## src/rtl/xif_copro_issue_resp.sv

```systemverilog
// CV-X-IF coprocessor responder: decodes BITREV/ROTRIGHT/ROTLEFT offers, holds one
// accepted instruction until commit, and returns results through a small FIFO.
module xif_copro_issue_resp #(
    parameter int unsigned XLEN      = 32,
    parameter int unsigned ID_WIDTH  = 4,
    parameter int unsigned RES_DEPTH = 2
) (
    input  logic                clk_i,
    input  logic                rst_ni,
    input  logic                issue_valid_i,
    output logic                issue_ready_o,
    input  logic [31:0]         issue_instr_i,
    input  logic [ID_WIDTH-1:0] issue_id_i,
    input  logic [XLEN-1:0]     issue_rs1_i,
    input  logic [XLEN-1:0]     issue_rs2_i,
    input  logic [1:0]          issue_rs_valid_i,
    output logic                issue_accept_o,
    output logic                issue_writeback_o,
    input  logic                commit_valid_i,
    input  logic [ID_WIDTH-1:0] commit_id_i,
    input  logic                commit_kill_i,
    output logic                result_valid_o,
    input  logic                result_ready_i,
    output logic [ID_WIDTH-1:0] result_id_o,
    output logic [4:0]          result_rd_o,
    output logic [XLEN-1:0]     result_data_o,
    output logic                result_we_o
);

    localparam int unsigned SHW = $clog2(XLEN);
    localparam int unsigned PW  = $clog2(RES_DEPTH);
    localparam int unsigned CW  = PW + 1;

    typedef enum logic [1:0] {
        OP_BITREV,
        OP_ROTR,
        OP_ROTL
    } op_e;

    typedef enum logic [1:0] {
        IDLE,
        WAIT_COMMIT,
        COMMITTED
    } state_e;

    typedef struct packed {
        logic [ID_WIDTH-1:0] id;
        logic [4:0]          rd;
        logic [XLEN-1:0]     data;
    } res_t;

    state_e              state;
    op_e                 pend_op;
    logic [ID_WIDTH-1:0] pend_id;
    logic [4:0]          pend_rd;
    logic [XLEN-1:0]     pend_rs1;
    logic [SHW-1:0]      pend_amt;

    logic                match;
    op_e                 dec_op;
    logic                ops_ok;
    logic                hs;
    logic                commit_hit_issue;
    logic                commit_hit_pend;

    op_e                 exec_op;
    logic [XLEN-1:0]     exec_a;
    logic [SHW-1:0]      exec_amt;
    logic [2*XLEN-1:0]   rot_r;
    logic [2*XLEN-1:0]   rot_l;
    res_t                entry;

    logic                push;
    logic                pop;
    logic                full;
    logic [PW-1:0]       wptr;
    logic [PW-1:0]       rptr;
    logic [PW-1:0]       rptr_next;
    logic [CW-1:0]       count;
    logic [CW-1:0]       count_next;
    res_t                mem [RES_DEPTH];
    res_t                head_next;

    // Register-field bits of the instruction and the upper rs2 bits never affect the result.
    logic                unused_bits;
    assign unused_bits = ^{issue_instr_i[24:15], issue_rs2_i[XLEN-1:SHW]};

    always_comb begin
        match  = 1'b0;
        dec_op = OP_BITREV;
        if (issue_instr_i[6:0] == 7'b0101011 && issue_instr_i[14:12] == 3'b111) begin
            case (issue_instr_i[31:25])
                7'b0000010: begin match = 1'b1; dec_op = OP_BITREV; end
                7'b0000011: begin match = 1'b1; dec_op = OP_ROTR;   end
                7'b0000100: begin match = 1'b1; dec_op = OP_ROTL;   end
                default:    ;
            endcase
        end
        ops_ok = issue_rs_valid_i[0] && (dec_op == OP_BITREV || issue_rs_valid_i[1]);
    end

    assign issue_ready_o     = (state == IDLE) && (!match || ops_ok);
    assign hs                = issue_valid_i && issue_ready_o && match;
    assign issue_accept_o    = hs;
    assign issue_writeback_o = hs;

    assign commit_hit_issue = commit_valid_i && (commit_id_i == issue_id_i);
    assign commit_hit_pend  = commit_valid_i && (commit_id_i == pend_id);

    // In IDLE the execute path works on the live offer so an immediate commit can push directly.
    always_comb begin
        exec_op  = (state == IDLE) ? dec_op : pend_op;
        exec_a   = (state == IDLE) ? issue_rs1_i : pend_rs1;
        exec_amt = (state == IDLE) ? issue_rs2_i[SHW-1:0] : pend_amt;
        rot_r    = {exec_a, exec_a} >> exec_amt;
        rot_l    = {exec_a, exec_a} << exec_amt;
        entry.id = (state == IDLE) ? issue_id_i : pend_id;
        entry.rd = (state == IDLE) ? issue_instr_i[11:7] : pend_rd;
        entry.data = '0;
        case (exec_op)
            OP_BITREV: begin
                for (int unsigned i = 0; i < XLEN; i++) begin
                    entry.data[i] = exec_a[XLEN-1-i];
                end
            end
            OP_ROTR: entry.data = rot_r[XLEN-1:0];
            OP_ROTL: entry.data = rot_l[2*XLEN-1:XLEN];
            default: entry.data = exec_a;
        endcase
    end

    assign pop  = result_valid_o && result_ready_i;
    assign full = (count == CW'(RES_DEPTH));

    always_comb begin
        push = 1'b0;
        case (state)
            IDLE:        push = hs && commit_hit_issue && !commit_kill_i && !full;
            WAIT_COMMIT: push = commit_hit_pend && !commit_kill_i && !full;
            COMMITTED:   push = !full || pop;
            default:     push = 1'b0;
        endcase
    end

    always_ff @(posedge clk_i or negedge rst_ni) begin
        if (!rst_ni) begin
            state    <= IDLE;
            pend_op  <= OP_BITREV;
            pend_id  <= '0;
            pend_rd  <= '0;
            pend_rs1 <= '0;
            pend_amt <= '0;
        end else begin
            case (state)
                IDLE: begin
                    if (hs) begin
                        pend_op  <= dec_op;
                        pend_id  <= issue_id_i;
                        pend_rd  <= issue_instr_i[11:7];
                        pend_rs1 <= issue_rs1_i;
                        pend_amt <= issue_rs2_i[SHW-1:0];
                        if (!commit_hit_issue) begin
                            state <= WAIT_COMMIT;
                        end else if (!commit_kill_i && full) begin
                            state <= COMMITTED;
                        end
                    end
                end
                WAIT_COMMIT: begin
                    if (commit_hit_pend) begin
                        state <= (commit_kill_i || !full) ? IDLE : COMMITTED;
                    end
                end
                COMMITTED: begin
                    if (push) begin
                        state <= IDLE;
                    end
                end
                default: state <= IDLE;
            endcase
        end
    end

    assign rptr_next  = pop ? rptr + PW'(1) : rptr;
    assign count_next = count + CW'(push) - CW'(pop);
    // The new entry becomes the head when it lands at the next read position.
    assign head_next  = (push && wptr == rptr_next) ? entry : mem[rptr_next];

    always_ff @(posedge clk_i) begin
        if (push) begin
            mem[wptr] <= entry;
        end
    end

    always_ff @(posedge clk_i or negedge rst_ni) begin
        if (!rst_ni) begin
            wptr           <= '0;
            rptr           <= '0;
            count          <= '0;
            result_valid_o <= 1'b0;
            result_id_o    <= '0;
            result_rd_o    <= '0;
            result_data_o  <= '0;
        end else begin
            if (push) begin
                wptr <= wptr + PW'(1);
            end
            rptr           <= rptr_next;
            count          <= count_next;
            result_valid_o <= (count_next != '0);
            result_id_o    <= head_next.id;
            result_rd_o    <= head_next.rd;
            result_data_o  <= head_next.data;
        end
    end

    assign result_we_o = result_valid_o;

endmodule

```

## config.mk

```make
export PLATFORM = ihp-sg13g2
export DESIGN_NAME = xif_copro_issue_resp
export DESIGN_NICKNAME = d
export VERILOG_FILES = /design/src/rtl/xif_copro_issue_resp.sv
export SDC_FILE = /design/constraint.sdc
export NUM_CORES = 1
export LEC_CHECK = 0
export ABC_AREA = 0
export BUFFER_PORTS_ARGS = -buffer_cell sg13g2_buf_4
export CAP_MARGIN = 25
export CORE_AREA = 20 20 240 286
export CTS_BUF_LIST = sg13g2_buf_8
export DETAILED_ROUTE_END_ITERATION = 10
export DIE_AREA = 0 0 260 306
export PLACE_DENSITY = 0.76
export SYNTH_ARGS = -nofsm -noshare
export SYNTH_HDL_FRONTEND = slang
export SYNTH_SLANG_ARGS = --single-unit
```

## constraint.sdc

```tcl
create_clock -name clk_i -period 5.4 [get_ports clk_i]
set_input_delay 0.54 -clock clk_i [delete_from_list [all_inputs] [get_ports clk_i]]
set_output_delay 0.54 -clock clk_i [all_outputs]
set_load 0.02 [all_outputs]
```

## ihp-sg13g2_excerpts/config.mk

```make
# Excerpt of ihp-sg13g2/config.mk
# The design's config.mk overrides what is set with ?=.
export DONT_USE_CELLS += \
sg13g2_lgcp_1 \
sg13g2_sighold \
sg13g2_slgcp_1 \
sg13g2_dfrbp_2
export CORE_MARGIN ?= 17.5
export PLACE_DENSITY ?= 0.65
export MIN_ROUTING_LAYER    ?= Metal2
export MAX_ROUTING_LAYER    ?= Metal5
```

## ihp-sg13g2_excerpts/tech.lef

```lef
# Excerpt of ihp-sg13g2/lef/sg13g2_tech.lef
LAYER Metal2
  TYPE ROUTING ;
  DIRECTION VERTICAL ;
  PITCH 0.48 ;
  WIDTH 0.20 ;
END Metal2
LAYER Metal3
  TYPE ROUTING ;
  DIRECTION HORIZONTAL ;
  PITCH 0.42 ;
  WIDTH 0.20 ;
END Metal3
LAYER Metal4
  TYPE ROUTING ;
  DIRECTION VERTICAL ;
  PITCH 0.48 ;
  WIDTH 0.20 ;
END Metal4
LAYER Metal5
  TYPE ROUTING ;
  DIRECTION HORIZONTAL ;
  PITCH 0.42 ;
  WIDTH 0.20 ;
END Metal5
# Excerpt of ihp-sg13g2/lef/sg13g2_stdcell.lef
SITE CoreSite
  CLASS CORE ;
  SIZE 0.48 BY 3.78 ;
END CoreSite
```

## ihp-sg13g2_excerpts/setRC.tcl

```tcl
# Excerpt of ihp-sg13g2/setRC.tcl
# kohm/um and pF/um, for estimates until the routed wires are extracted.
set_layer_rc -layer Metal2 -resistance 2.53519E-03 -capacitance 1.69121E-04
set_layer_rc -layer Metal3 -resistance 1.54329E-03 -capacitance 1.82832E-04
set_layer_rc -layer Metal4 -resistance 6.31424E-04 -capacitance 1.66454E-04
set_layer_rc -layer Metal5 -resistance 6.84051E-04 -capacitance 8.57431E-05
set_wire_rc -signal -resistance 2.07259E-03 -capacitance 1.73072E-04
set_wire_rc -clock -resistance 2.48603E-03 -capacitance 1.44812E-04
```

## ihp-sg13g2_excerpts/cells.lib

```liberty
/* Parts of the Liberty data used for synthesis and timing (excerpt, values as in the source).
   Cells: for some kinds of gate, the type with the most instances after synthesis (run 1). Some
   cells of the worst setup path after synthesis (run 1) are included. Some of that path's arcs have
   their delay table, with only the index points near the path's slews and loads. Where several
   tables fit an arc's edges, the slowest sets its delay; tables that set no delay on this path are
   left out. Everything else is left out. */
/* ihp-sg13g2/lib/sg13g2_stdcell_typ_1p20V_25C.lib */
library (sg13g2_stdcell_typ_1p20V_25C) {
  delay_model : table_lookup;
  capacitive_load_unit (1,pf);
  leakage_power_unit : "1pW";
  time_unit : "1ns";
  voltage_unit : "1V";
  input_threshold_pct_fall : 50;
  input_threshold_pct_rise : 50;
  nom_temperature : 25;
  nom_voltage : 1.2;
  output_threshold_pct_fall : 50;
  output_threshold_pct_rise : 50;
  slew_lower_threshold_pct_fall : 20;
  slew_lower_threshold_pct_rise : 20;
  slew_upper_threshold_pct_fall : 80;
  slew_upper_threshold_pct_rise : 80;
  operating_conditions (sg13g2_stdcell_typ_1p20V_25C) {
    process : 1;
    temperature : 25;
    voltage : 1.2;
  }
  lu_table_template (TIMING_DELAY_7x7ds1) {
    variable_1 : input_net_transition;
    variable_2 : total_output_net_capacitance;
  }
  cell (sg13g2_a221oi_1) {
    area : 14.5152;
    pin (Y) {
      direction : "output";
      function : "!((A1*A2)+(B1*B2)+C1)";
      max_capacitance : 0.3;
      timing () {
        related_pin : "A1";
        timing_sense : negative_unate;
        timing_type : combinational;
        when : "(A2 * B1 * !B2 * !C1)";
        cell_rise (TIMING_DELAY_7x7ds1) {
          index_1 ("0.0186, 0.0966");
          index_2 ("0.001, 0.0234");
          values ( \
            "0.10679, 0.30735", \
            "0.135137, 0.3378" \
          );
        }
      }
    }
    pin (A1) {
      direction : "input";
      capacitance : 0.00296655;
    }
    pin (A2) {
      direction : "input";
      capacitance : 0.00300247;
    }
    pin (B1) {
      direction : "input";
      capacitance : 0.00292453;
    }
    pin (B2) {
      direction : "input";
      capacitance : 0.00302059;
    }
    pin (C1) {
      direction : "input";
      capacitance : 0.0028559;
    }
  }
  cell (sg13g2_and3_1) {
    area : 12.7008;
    pin (X) {
      direction : "output";
      function : "(A*B*C)";
      max_capacitance : 0.3;
      timing () {
        related_pin : "B";
        timing_sense : positive_unate;
        timing_type : combinational;
        cell_fall (TIMING_DELAY_7x7ds1) {
          index_1 ("0.0186, 0.0966");
          index_2 ("0.001, 0.0234, 0.039");
          values ( \
            "0.0656577, 0.1233, 0.158554", \
            "0.102498, 0.161188, 0.196473" \
          );
        }
      }
    }
    pin (A) {
      direction : "input";
      capacitance : 0.00253572;
    }
    pin (B) {
      direction : "input";
      capacitance : 0.00251441;
    }
    pin (C) {
      direction : "input";
      capacitance : 0.00252248;
    }
  }
  cell (sg13g2_buf_1) {
    area : 7.2576;
    pin (X) {
      direction : "output";
      function : "A";
      max_capacitance : 0.3;
      timing () {
        related_pin : "A";
        timing_sense : positive_unate;
        timing_type : combinational;
        cell_fall (TIMING_DELAY_7x7ds1) {
          index_1 ("0.0186, 0.0966, 0.174");
          index_2 ("0.001, 0.0234");
          values ( \
            "0.0526983, 0.107891", \
            "0.0854813, 0.142136", \
            "0.105421, 0.163464" \
          );
        }
      }
    }
    pin (A) {
      direction : "input";
      capacitance : 0.00226339;
    }
  }
  cell (sg13g2_buf_2) {
    area : 9.072;
    cell_leakage_power : 181.545;
    pin (X) {
      direction : "output";
      function : "A";
      max_capacitance : 0.6;
    }
    pin (A) {
      direction : "input";
      capacitance : 0.00261926;
    }
  }
  cell (sg13g2_dfrbpq_1) {
    area : 48.9888;
    cell_leakage_power : 510.516;
    pin (Q) {
      direction : "output";
      function : "IQ";
      max_capacitance : 0.3;
    }
    pin (CLK) {
      direction : "input";
      capacitance : 0.00276968;
    }
    pin (D) {
      direction : "input";
      capacitance : 0.00141962;
    }
    pin (RESET_B) {
      direction : "input";
      capacitance : 0.00508666;
    }
    ff (IQ,IQN) {
      clear : "RESET_B'";
      clocked_on : "CLK";
      next_state : "D";
    }
  }
  cell (sg13g2_nand2b_1) {
    area : 9.072;
    pin (Y) {
      direction : "output";
      function : "!(!A_N*B)";
      max_capacitance : 0.3;
      timing () {
        related_pin : "A_N";
        timing_sense : positive_unate;
        timing_type : combinational;
        cell_fall (TIMING_DELAY_7x7ds1) {
          index_1 ("0.0186, 0.0966, 0.174");
          index_2 ("0.001, 0.0234");
          values ( \
            "0.0626503, 0.158686", \
            "0.0948581, 0.191487", \
            "0.11484, 0.211766" \
          );
        }
      }
    }
    pin (A_N) {
      direction : "input";
      capacitance : 0.00224218;
    }
    pin (B) {
      direction : "input";
      capacitance : 0.00302537;
    }
  }
  cell (sg13g2_nand4_1) {
    area : 10.8864;
    cell_leakage_power : 91.5718;
    pin (Y) {
      direction : "output";
      function : "!(A*B*C*D)";
      max_capacitance : 0.3;
      timing () {
        related_pin : "D";
        timing_sense : negative_unate;
        timing_type : combinational;
        cell_fall (TIMING_DELAY_7x7ds1) {
          index_1 ("0.0186, 0.0966");
          index_2 ("0.001, 0.0234, 0.039");
          values ( \
            "0.0829563, 0.26089, 0.383439", \
            "0.108794, 0.289985, 0.412895" \
          );
        }
      }
    }
    pin (A) {
      direction : "input";
      capacitance : 0.00287103;
    }
    pin (B) {
      direction : "input";
      capacitance : 0.00301034;
    }
    pin (C) {
      direction : "input";
      capacitance : 0.00302907;
    }
    pin (D) {
      direction : "input";
      capacitance : 0.00299934;
    }
  }
  cell (sg13g2_nor3_2) {
    area : 16.3296;
    pin (Y) {
      direction : "output";
      function : "!(A+B+C)";
      max_capacitance : 0.6;
      timing () {
        related_pin : "C";
        timing_sense : negative_unate;
        timing_type : combinational;
        cell_rise (TIMING_DELAY_7x7ds1) {
          index_1 ("0.0186, 0.0966");
          index_2 ("0.001, 0.0468");
          values ( \
            "0.0462979, 0.253526", \
            "0.0695274, 0.282839" \
          );
        }
      }
    }
    pin (A) {
      direction : "input";
      capacitance : 0.00575969;
    }
    pin (B) {
      direction : "input";
      capacitance : 0.0057518;
    }
    pin (C) {
      direction : "input";
      capacitance : 0.00557185;
    }
  }
  cell (sg13g2_nor4_1) {
    area : 10.8864;
    cell_leakage_power : 99.7618;
    pin (Y) {
      direction : "output";
      function : "!(A+B+C+D)";
      max_capacitance : 0.3;
    }
    pin (A) {
      direction : "input";
      capacitance : 0.00298675;
    }
    pin (B) {
      direction : "input";
      capacitance : 0.003003;
    }
    pin (C) {
      direction : "input";
      capacitance : 0.00297233;
    }
    pin (D) {
      direction : "input";
      capacitance : 0.00283259;
    }
  }
  cell (sg13g2_or4_1) {
    area : 14.5152;
    pin (X) {
      direction : "output";
      function : "(A+B+C+D)";
      max_capacitance : 0.3;
      timing () {
        related_pin : "A";
        timing_sense : positive_unate;
        timing_type : combinational;
        cell_fall (TIMING_DELAY_7x7ds1) {
          index_1 ("0.0186, 0.0966");
          index_2 ("0.001, 0.0234, 0.039");
          values ( \
            "0.186325, 0.273292, 0.314355", \
            "0.21251, 0.299456, 0.341238" \
          );
        }
      }
    }
    pin (A) {
      direction : "input";
      capacitance : 0.00258785;
    }
    pin (B) {
      direction : "input";
      capacitance : 0.00249715;
    }
    pin (C) {
      direction : "input";
      capacitance : 0.00246439;
    }
    pin (D) {
      direction : "input";
      capacitance : 0.00238229;
    }
  }
}
```

* Word-level counts from Yosys, hierarchy flattened
Memory sizes are Yosys's and may differ from the RTL's. A register that Yosys moved wholly into a read port is not among the register bits.
Cells that the tools add are included.
** Storage, ports and cells
- RAM bits :: 82
- Bits in registers :: 55
- Input bits :: 112
- Memories kept :: 1
** Operators by class
- $add $sub $neg :: 4
- Equality and inequality tests :: 16
- Muxes and demuxes :: 21
- Shift operators :: 2
- Reduce and logical (&&, ||, !) cells :: 29
** Memory list
- mem :: words 2, width 41, rd ports 1, clocked after Yosys merged registers in 1, write ports 1, line 81 : res_t mem [RES_DEPTH];
** Operator list (number)
- 32-bit case mux with 3 select lines :: 1
- 64-bit by 5-bit << shifter with 64-bit output :: 1
- 64-bit by 5-bit right shift with 32-bit output :: 1
- 32-bit two-way mux :: 1
- 2-bit two-way mux :: 8
- 7-bit by 2-bit == test with 1-bit output (second input constant) :: 2
- 1-bit logical AND :: 14
- 5-bit two-way mux :: 2
- 4-bit == test :: 2
- 7-bit by 3-bit == test with 1-bit output (second input constant) :: 1
- 7-bit by 6-bit == test with 1-bit output (second input constant) :: 1
- 2-bit == test (second input constant) :: 3
- 2-bit zero test :: 3
- 2-bit inequality test (second input constant) :: 3
- 2-bit case mux with 3 select lines :: 1
- 1-bit two-way mux :: 5
- 2-bit by 1-bit == test with 1-bit output (second input constant) :: 2
- 1-bit zero test :: 4
- 1-bit logical OR :: 4
- 4-bit two-way mux :: 1
- 2-bit case mux with 2 select lines :: 1
- 4-bit AND reduction :: 1
- 3-bit == test (second input constant) :: 1
- 3-bit by 2-bit inequality test with 1-bit output (second input constant) :: 1
- 7 further kinds :: 8

* Logic depth before layout (Yosys ltp)
Gate-level depths: netlist (run 1).
- Depth in word-level cells :: 17
- Gate-level depth with buffers :: 14
- Gate-level depth less buffers :: 7

* Worst setup path after synthesis (run 1)
OpenSTA, ideal clock, no wires.
- Path kind :: input -> register
- Start :: input port issue_instr_i[2]
- End :: memory mem[0][10] (netlist name)
- Library setup time :: 0.117 ns
- Setup slack :: 3.428 ns
- Buffers on the path :: 5
- Data arrival time :: 1.854 ns
- Cell stages on the path :: 12
- Cell sequence :: nand2b_1 > or4_1 > buf_1 > nor3_2 > nand4_1 > buf_4 > a221oi_1 > buf_8 > buf_16 > buf_8 > nand4_1 > and3_1
** Between the ends
- Longest elaborated chain between the ends :: 16
- Elaborated cells on any way between the ends :: 23
- Those cells by class :: 3 x eq/ne; 7 x mux; 13 x reduce/logical
** RTL lines
- start, declared :: line 12 : input logic [31:0] issue_instr_i,
- 7-bit by 6-bit == test with 1-bit output (*) :: line 91 : if (issue_instr_i[6:0] == 7'b0101011 && issue_instr_i[14:12] == 3'b111) begin
- 1-bit logical AND (*) :: line 91
- 2-bit two-way mux :: line 91
- 2-bit zero test :: line 99 : ops_ok = issue_rs_valid_i[0] && (dec_op == OP_BITREV || issue_rs_valid_i[1]);
- 1-bit logical OR :: line 99
- 1-bit logical AND :: line 99
- 1-bit logical OR :: line 102 : assign issue_ready_o = (state == IDLE) && (!match || ops_ok);
- 1-bit logical AND :: line 102
- 1-bit logical AND (2 in series) :: line 103 : assign hs = issue_valid_i && issue_ready_o && match;
- 1-bit logical AND (3 in series) :: line 138 : IDLE: push = hs && commit_hit_issue && !commit_kill_i && !full;
- 1-bit case mux with 3 select lines :: line 137 : case (state)
- 1-bit two-way mux :: line 190 : if (push) begin
- 1-bit two-way mux (implied by the code) :: line 191 : mem[wptr] <= entry;
- end, declared :: line 81
Mark *: on every way between the ends. The rest lies on a longest branch, timed or not.

* The excerpt's cells in the synthesized netlist (run 1)
** Instances and area
- nor4_1 :: number 223, area of all instances 2427.7 um^2
- nand4_1 :: number 199, area of all instances 2166.4 um^2
- dfrbpq_1 :: number 178, area of all instances 8720.0 um^2
- buf_2 :: number 177, area of all instances 1605.7 um^2
- and3_1 :: number 98, area of all instances 1244.7 um^2
- buf_1 :: number 80, area of all instances 580.6 um^2
- nand2b_1 :: number 43, area of all instances 390.1 um^2
- a221oi_1 :: number 3, area of all instances 43.5 um^2
- or4_1 :: number 2, area of all instances 29.0 um^2
- nor3_2 :: number 1, area of all instances 16.3 um^2
- other types (25) :: number 1002, area of all instances 11328.4 um^2
- all cells :: number 2006, area of all instances 28552.5 um^2

* Worst setup path after synthesis (run 1), arc by arc
OpenSTA, ideal clock, no wires.
** Start of the path
- Path kind :: input -> register
- Input arrival :: 0.5400 ns
** Arc by arc
- nand2b_1 :: timing arc A_N to Y, transitions fall to fall, input transition 0.0000 ns, fanout 2, output load 0.0056 pF, cell delay 0.0746 ns
- or4_1 :: timing arc A to X, transitions fall to fall, input transition 0.0470 ns, fanout 1, output load 0.0022 pF, cell delay 0.2006 ns
- buf_1 :: timing arc A to X, transitions fall to fall, input transition 0.0397 ns, fanout 3, output load 0.0113 pF, cell delay 0.0871 ns
- nor3_2 :: timing arc C to Y, transitions fall to rise, input transition 0.0448 ns, fanout 2, output load 0.0056 pF, cell delay 0.0754 ns
- nand4_1 :: timing arc B to Y, transitions rise to fall, input transition 0.0824 ns, fanout 1, output load 0.0036 pF, cell delay 0.1132 ns
- buf_4 :: timing arc A to X, transitions fall to fall, input transition 0.0894 ns, fanout 6, output load 0.0179 pF, cell delay 0.1083 ns
- a221oi_1 :: timing arc A1 to Y, transitions fall to rise, input transition 0.0309 ns, fanout 1, output load 0.0087 pF, cell delay 0.1804 ns
- buf_8 :: timing arc A to X, transitions rise to rise, input transition 0.1791 ns, fanout 7, output load 0.0381 pF, cell delay 0.1346 ns
- buf_16 :: timing arc A to X, transitions rise to rise, input transition 0.0393 ns, fanout 10, output load 0.0489 pF, cell delay 0.0755 ns
- buf_8 :: timing arc A to X, transitions rise to rise, input transition 0.0270 ns, fanout 10, output load 0.0312 pF, cell delay 0.0718 ns
- nand4_1 :: timing arc D to Y, transitions rise to fall, input transition 0.0293 ns, fanout 1, output load 0.0025 pF, cell delay 0.0982 ns
- and3_1 :: timing arc B to X, transitions fall to fall, input transition 0.0773 ns, fanout 1, output load 0.0014 pF, cell delay 0.0945 ns
** At the end point
- Data arrival time :: 1.8542 ns
- Required time :: 5.2826 ns
- Setup slack :: 3.4284 ns

==> metrics.sh, run 1 <==
SYNTHTOLAYOUTAREAGROWTH_PCT=4.78
WORST-SETUP-PATH-TYPE='reg2reg'
SYNTH_AREA_SQ_UM=28600
FMAX_MHz=319
RSZ0062_AT_GRT='false'
SEQUENTIAL_CELL_AREA_FRACTION_IN_THE_YOSYS_REPORT_PCT=30.5
FINALWORSTPATHREQUIREDPERIOD_NS=3.13
POSTCTSHOLDBUFS=0
SETUP-VIOLATIONS-FINAL=0
FINAL.SETUP.TNS_NS=0
NNETSFINAL=2260
POWER_DENSITY_NORMALIZED_TO_CELL_AREA_nW_PER_UM2=116
MAX_SLEW_VIOLATION_TOTAL_FROM_THE_FINAL_REPORT=0
GRT_PASS1_WL_MM=108
FF2FF_PATH_DEPTH=11
CLOCK_PATH_BUFFERS=3
MOST_COMMON_LIBRARY_CELL_IN_THE_LAYOUT_IGNORING_FILL_AND_TAPS='buf_1'
STARTPOINT_OF_THE_WORST_SLACK_REG_TO_REG_TIMING_PATH='state[1]'
FINAL_LAYOUT_SIZE_SUFFIX_GT1_SHARE_PCT=8.01
CTS.SINKS=178
HOLD-PATH-ENDPOINT='pend_amt[2]'
SYNTH.LIB_CELLS_USED.DISTINCT=35
NUMBER_OF_INSTANCES_RESIZED_DURING_POST_CTS_REPAIR=0
DETAILED_PLACE.AREA_SQ_UM=28700
OUTCOME='finished with violations'
NUM_VIAS=16203
HPWLAFTERDP_MM=58.5
TIMING.HOLD.WORST_PATH_DEPTH=2
CLKPWRFRAC_PCT=31.3
CLASSIFICATION_OF_THE_WORST_SLACK_HOLD_PATH='reg2reg'
CLKSLEWWORSTSETUPHOLDPATHS_NS=0.03
POWER.SHARE.SEQUENTIAL_PCT=52.9
TRITONCTS.NUM_BUFFERS=49
IO_BUFFER_COUNT=120
FILL_CELL_TOTAL_OF_THE_FINISHED_LAYOUT=3330
TRITONCTS='built'
END_KIND='flip-flop'
CLOCKROOTBUFFER='buf_8'
GP_CONGESTION=0.609
TIMING.FINAL.HOLD_VIOLATIONS=0
GRT_OVERFLOW=0
HTREE_LEVELS=5
P_SWITCHING_uW=782
SIGNAL_ARRIVAL_TIME_AT_THE_WORST_ENDPOINT_NS=3.32
MOST-COMMON-LAYOUT-CELLS='buf_1, nor4_1, nand4_1, dfrbpq_1, buf_4'
WORST_R2R_ENDPOINT='result_data_o[23]'
GRT_PASS1_VIAS=14850
FINAL_CRITICAL_PATH_SETUP_SLACK_NS=2.27
DRT-TOTAL-WL_MM=71.6
START_UTIL_PCT=49.8
CORE.ROWCOUNT=69
COMBPWRFRAC_PCT=15.8
POST_CTS_SETUP_BUFFER_COUNT=0
POST_DRT_WL_PER_CELL_UM=33.1
SKEW_NS=0.00917
SYNTHFLOPTYPE='dfrbpq_1'
DETAIL_ROUTE.VIAS_PER_CELL=7.50
WIDTH_OF_THE_CHIP_UM=260
DRV_FANOUT=1
CRITICAL_PATH_REQUIRED_NS=5.59
SYNTH_SEQ_CELLS=178
INTERNAL_POWER_mW=2.68
YOSYSWARNINGS=1
MIN_FROM='pend_amt[2]'
R2R_SLACK_NS=2.27
DRT_ITER0_DRC=1841
WORST_SLEW_MARGIN_REL_PCT=68.2
PLACEMENT.SETUP.WORST_SLACK_NS=2.15
POST_SYNTH_INST_COUNT=2006
NETSWITCHINGFRACTION_PCT=22.6
DETAILEDROUTE.FIRSTPASSITERATIONCOUNT=5
POWER_LEAKAGE_nW=1850
IOS=158
WORSTMARGINPINSLEW_NS=0.798
IR_DROP_V=0.00242
ANTENNA_FOUND_INITIAL=0
VIOLATED_CHECKS='max-fanout violations'
YOSYS-TOP-CELLS-AREA='dfrbpq_1, nor4_1, nand4_1'
SYNTH_LARGEST_AREA_CELL='dfrbpq_1'
GROUTE.USAGE.OVERALL_PCT=11.6
SYN_AREA_PER_CELL_SQ_UM=14.2
NUM_TAP_CELLS=0
ROUTE.ANTENNA.REMAINING_NETS=0
CORE_REGION_SQ_UM=57300
CRIT_FANOUT=8
MAX-CAP-VIOLATIONS=0
FLOORPLAN.DIE_AREA_SQ_UM=79600
FINAL_ROUTED_DRC_VIOLATION_TOTAL=0
SYNTH_TOP_CELL_AREA_SHARE_PCT=30.5
CLK_LATENCY_NS=0.31
DESIGN_AREA_SQ_UM=29900
TIMING.CRITICAL_PATH.FROM_TYPE='flip-flop'
GRT_MAX_DEGREE=17
DIE-HEIGHT_UM=306
INSERTEDDIODECOUNT=0
FINAL_MIN_PERIOD_OVER_CLOCK_PERIOD_PCT=58.1
[synthesized netlist by cell type (8+ instances only)]
| cell | number |
|---|---|
| a21oi_1 | 53 |
| a22oi_1 | 66 |
| and2_1 | 113 |
| and3_1 | 98 |
| buf_1 | 80 |
| buf_2 | 177 |
| buf_4 | 53 |
| buf_8 | 26 |
| dfrbpq_1 | 178 |
| inv_1 | 73 |
| mux2_1 | 108 |
| mux4_1 | 20 |
| nand2_1 | 95 |
| nand2b_1 | 43 |
| nand3_1 | 8 |
| nand4_1 | 199 |
| nor2b_1 | 68 |
| nor3_1 | 99 |
| nor4_1 | 223 |
| o21ai_1 | 84 |
| or2_1 | 104 |
[layer usage]
metal   up-vias  GRT usage [%]  routed length [um]
Metal5        -              0                 471
Metal4       84           1.72                8710
Metal3     1121           17.5               30700
Metal2     7432           28.8               31700
Metal1     7566              -                   -
[power groups by stage]
stage          clock (mW)  sequential, mW  combinational (mW)
6_report             1.08            1.83               0.547
5_1_grt              1.15            1.84               0.589
4_1_cts              1.09            1.83               0.534
3_5_place_dp            0            1.85               0.533
3_3_place_gp            0            1.85               0.521
2_1_floorplan           0            1.85               0.340
[per-stage QoR]
stage / hold WS [ns] / cells / power (mW) / utilization [%]
after floorplan: 0.272 / 2087 / 2.19 / -
after global routing: 0.328 / 2160 / 3.57 / 52.2
after CTS: 0.316 / 2160 / 3.46 / 52.2
final: 0.310 / 2160 / 3.47 / 52.2
after global placement: 0.284 / 2097 / 2.37 / 50.0
after detailed placement: 0.305 / 2097 / 2.38 / 50.0
[flip-flops by register name, indices dropped and copies added, names as in the netlist, 4 cells and up]
name           flops
result_id_o        4
result_data_o     32
pend_id            4
pend_amt           5
pend_rd            5
pend_rs1          32
mem               82
result_rd_o        5
[worst max path at each step]
stage	from	end	cells past startpoint
finish	state[1]	result_data_o[23]	11
global route	state[1]	result_data_o[25]	13
CTS	state[1]	result_data_o[7]	11
detailed placement	issue_id_i[1]	mem[0][35]	10
global placement	issue_id_i[1]	mem[0][33]	10
floorplan	issue_instr_i[2]	mem[0][10]	12
[worst max-delay path, stage by stage, from the launching register on]
cell	delay, ns
dfrbpq_1	0.23
or2_1	0.24
buf_1	0.23
buf_1	0.19
buf_1	0.28
buf_1	0.26
mux2_1	0.28
nor4_1	0.09
nor4_1	0.49
a22oi_1	0.43
nand4_1	0.11
and3_1	0.14
[cell families after synthesis]
group	share of synthesized area, %
AND/OR/NAND/NOR	37.3
XOR/XNOR	0.508
buffers and inverters	15.0
flip-flops	30.5
other	0.0254
multiplexers	9.53
AO/OA/AOI/OAI	7.10
[cell type report]
| cell class | instances | area (sq um) | area share (%) |
|---|---|---|---|
| multi-input cells | 1411 | 15500 | 51.9 |
| flip-flops and latches | 178 | 8720 | 29.1 |
| repair buffers | 353 | 3430 | 11.5 |
| clock buffers | 49 | 1160 | 3.86 |
| tie cells | 82 | 595 | 1.99 |
| inverters | 73 | 397 | 1.33 |
| clock inverters | 14 | 76.2 | 0.255 |
Power figures use the tool's default switching activity.
==> run 2, diff against run 1 <==
==> constraint.sdc (replaced) <==
create_clock -name clk_i -period 2.9 [get_ports clk_i]
set_input_delay 0.29 -clock clk_i [delete_from_list [all_inputs] [get_ports clk_i]]
set_output_delay 0.29 -clock clk_i [all_outputs]
set_load 0.02 [all_outputs]
==> run 2 against run 1 <==
  * The flow still finishes with violations (max-fanout violations)
  * Total power up 86%
  * Setup slack lost 2.1 ns
  * Register-to-register slack worse by 2.1 ns
  * Clock power rose by 87%
  * Sequential power increased by 86%
  * Utilization increased by 0.41 points
  * Via count up 0.26%
  * Sequential cell count did not move
  * Final cell count up 1.3%
  * Critical path depth decreased by 1
  * Combinational power is 85% higher
  * Critical path type unchanged
  * Critical endpoint unchanged
==> metrics.sh, run 2 (synthesized netlist as in run 1, its figures left out) <==
POST_CTS_SETUP_BUFFER_COUNT=0
POSTCTSHOLDBUFS=0
MOST_COMMON_LIBRARY_CELL_IN_THE_LAYOUT_IGNORING_FILL_AND_TAPS='buf_1'
NETSWITCHINGFRACTION_PCT=22.4
CLKSLEWWORSTSETUPHOLDPATHS_NS=0.03
NUMBER_OF_INSTANCES_RESIZED_DURING_POST_CTS_REPAIR=0
SKEW_NS=0.0141
FINALWORSTPATHREQUIREDPERIOD_NS=2.69
ROUTE.LAYER.METAL2.WL_MM=32.7
LARGEST_REGISTER_FFS=82
CRITICAL-PATH-SLOWEST-CELL='nor4_1'
ROUTE.ANTENNA.REMAINING_NETS=0
IO_BUFFER_COUNT=120
FMAX_MHz=372
LARGEST_REGISTERS_IN_THE_FINAL_LAYOUT='mem x82, pend_rs1 x32, result_data_o x32'
WORSTMARGINPINSLEW_NS=0.518
END_KIND='flip-flop'
COMBPWRFRAC_PCT=15.6
CRITICAL_PATH.MAX_STAGE_DELAY_NS=0.44
POWER_LEAKAGE_nW=1840
DRT_ITER0_DRC=1711
CLOCKROOTBUFFER='buf_8'
METAL4ROUTEDLENGTH_MM=8.53
DRV_FANOUT=1
MAX_SLEW_VIOLATION_TOTAL_FROM_THE_FINAL_REPORT=0
MULTI_INPUT_COMB_AREA_SQ_UM=15500
WIDTH_OF_THE_CHIP_UM=260
RSZ0062_AT_GRT='false'
GRT_OVERFLOW=0
GROUTE.USAGE.OVERALL_PCT=11.7
FINAL_LAYOUT_SIZE_SUFFIX_GT1_SHARE_PCT=8.60
FLOORPLAN.DIE_AREA_SQ_UM=79600
POST_DRT_WL_PER_CELL_UM=33.0
SETUP-VIOLATIONS-FINAL=0
CORE_REGION_SQ_UM=57300
START_UTIL_PCT=49.8
GRT_PASS1_VIAS=15134
FINISH.UTILIZATION_PCT=52.6
CTS.SINKS=178
FINISH.CELL_COUNT_WITHOUT_FILLERS=2187
REGISTERS.TOP_BY_FF_COUNT='mem'
CLASSIFICATION_OF_THE_WORST_SLACK_HOLD_PATH='in2reg'
DESIGN_POWER_mW=6.44
GRT_PASS1_WL_MM=108
CLK_LATENCY_NS=0.32
HPWLAFTERDP_MM=59.5
HTREE_LEVELS=5
NNETSFINAL=2287
DETAIL_ROUTE.VIAS_PER_CELL=7.43
TRITONCTS='built'
DIE-HEIGHT_UM=306
CRIT_FANOUT=7
TIMING.FINAL.HOLD_VIOLATIONS=0
DETAILEDROUTE.FIRSTPASSITERATIONCOUNT=6
ANTENNA_FOUND_INITIAL=0
PLACEMENT.SETUP.WORST_SLACK_NS=0.313
POWER.SHARE.SEQUENTIAL_PCT=53.0
CLOCK_PATH_BUFFERS=3
POWER_DENSITY_NORMALIZED_TO_CELL_AREA_nW_PER_UM2=214
CP_CELL_SEQUENCE='or2_1 -> buf_1 -> buf_2 -> buf_1 -> mux2_1 -> nor4_1 -> nor4_1 -> a22oi_1 -> nand4_1 -> and3_1'
VIOLATED_CHECKS='max-fanout violations'
WORST-SETUP-PATH-TYPE='reg2reg'
CRITICAL_PATH_REQUIRED_NS=3.08
DRT-TOTAL-WL_MM=72.1
WORST_SLEW_MARGIN_REL_PCT=79.3
CORE.ROWCOUNT=69
GP_CONGESTION=0.607
P_SWITCHING_mW=1.44
CLKPWRFRAC_PCT=31.4
FINAL_MIN_PERIOD_OVER_CLOCK_PERIOD_PCT=92.8
FINAL.SETUP.TNS_NS=0
NUM_VIAS=16245
TRITONCTS.NUM_BUFFERS=49
SIGNAL_ARRIVAL_TIME_AT_THE_WORST_ENDPOINT_NS=2.88
FINAL_CRITICAL_PATH_SETUP_SLACK_NS=0.209
PLACE_INST=2124
SYNTHTOLAYOUTAREAGROWTH_PCT=5.60
NUM_TAP_CELLS=0
METAL3ROUTEDLENGTH_MM=30.2
TIMING.CRITICAL_PATH.FROM_TYPE='flip-flop'
FINAL_ROUTED_DRC_VIOLATION_TOTAL=0
MAX-CAP-VIOLATIONS=0
IOS=158
FILL_CELL_TOTAL_OF_THE_FINISHED_LAYOUT=3310
INTERNAL_POWER_mW=5.00
IR_DROP_V=0.00554
LAYOUT.AREA.SEQ_SQ_UM=8720
INSERTEDDIODECOUNT=0
GRT_MAX_DEGREE=17
MOST-COMMON-LAYOUT-CELLS='buf_1, nor4_1, nand4_1, dfrbpq_1, buf_4'
OUTCOME='finished with violations'
run 2: layout make-up:
class	instances	area share, %
Tie cell	82	1.97
Sequential cell	178	28.9
Clock inverter	14	0.253
Multi-Input combinational cell	1411	51.5
Inverter	73	1.32
Timing Repair Buffer	380	12.2
Clock buffer	49	3.83
run 2: per-stage QoR:
step | hold slack (ns) | area, sq um
after global routing | 0.135 | 30200
after CTS | 0.143 | 30200
after detailed placement | 0.295 | 28900
final | 0.175 | 30200
after floorplan | 0.272 | 29100
after global placement | 0.285 | 28900
run 2: final timing paths:
path	depth (start not counted)	endpoint	from	slack [ns]
hold reg to reg	1	state[0]	state[1]	0.31
setup / recovery	10	result_data_o[23]	state[1]	0.21
max in group asynchronous	4	result_rd_o[2]	rst_ni	1.97
setup reg to reg	10	result_data_o[23]	state[1]	0.21
min in group asynchronous	2	pend_amt[1]	rst_ni	0.33
hold / removal	2	pend_rd[3]	issue_instr_i[10]	0.18
run 2: worst max-delay path, delay by kind of cell, from the launching register on:
kind / cells / cell delay [ns]
compound gates: 1 / 0.41
buf+inv: 3 / 0.60
flops: 1 / 0.22
mux: 1 / 0.27
simple gates: 5 / 1.05
run 2: layer usage:
layer	track usage (%)	part of all wire (%)	up-vias
Metal1	-	-	7631
Metal2	29.0	45	7397
Metal3	17.4	42	1138
Metal4	1.75	12	79
Metal5	0.121	0.94	-
run 2: power groups by stage:
stage,registers [mW],logic (mW),clock network (mW)
floorplan,3.44,0.634,0
global placement,3.44,0.968,0
detailed placement,3.44,0.984,0
CTS,3.41,0.987,2.04
global route,3.42,1.08,2.14
finish,3.41,1.01,2.02
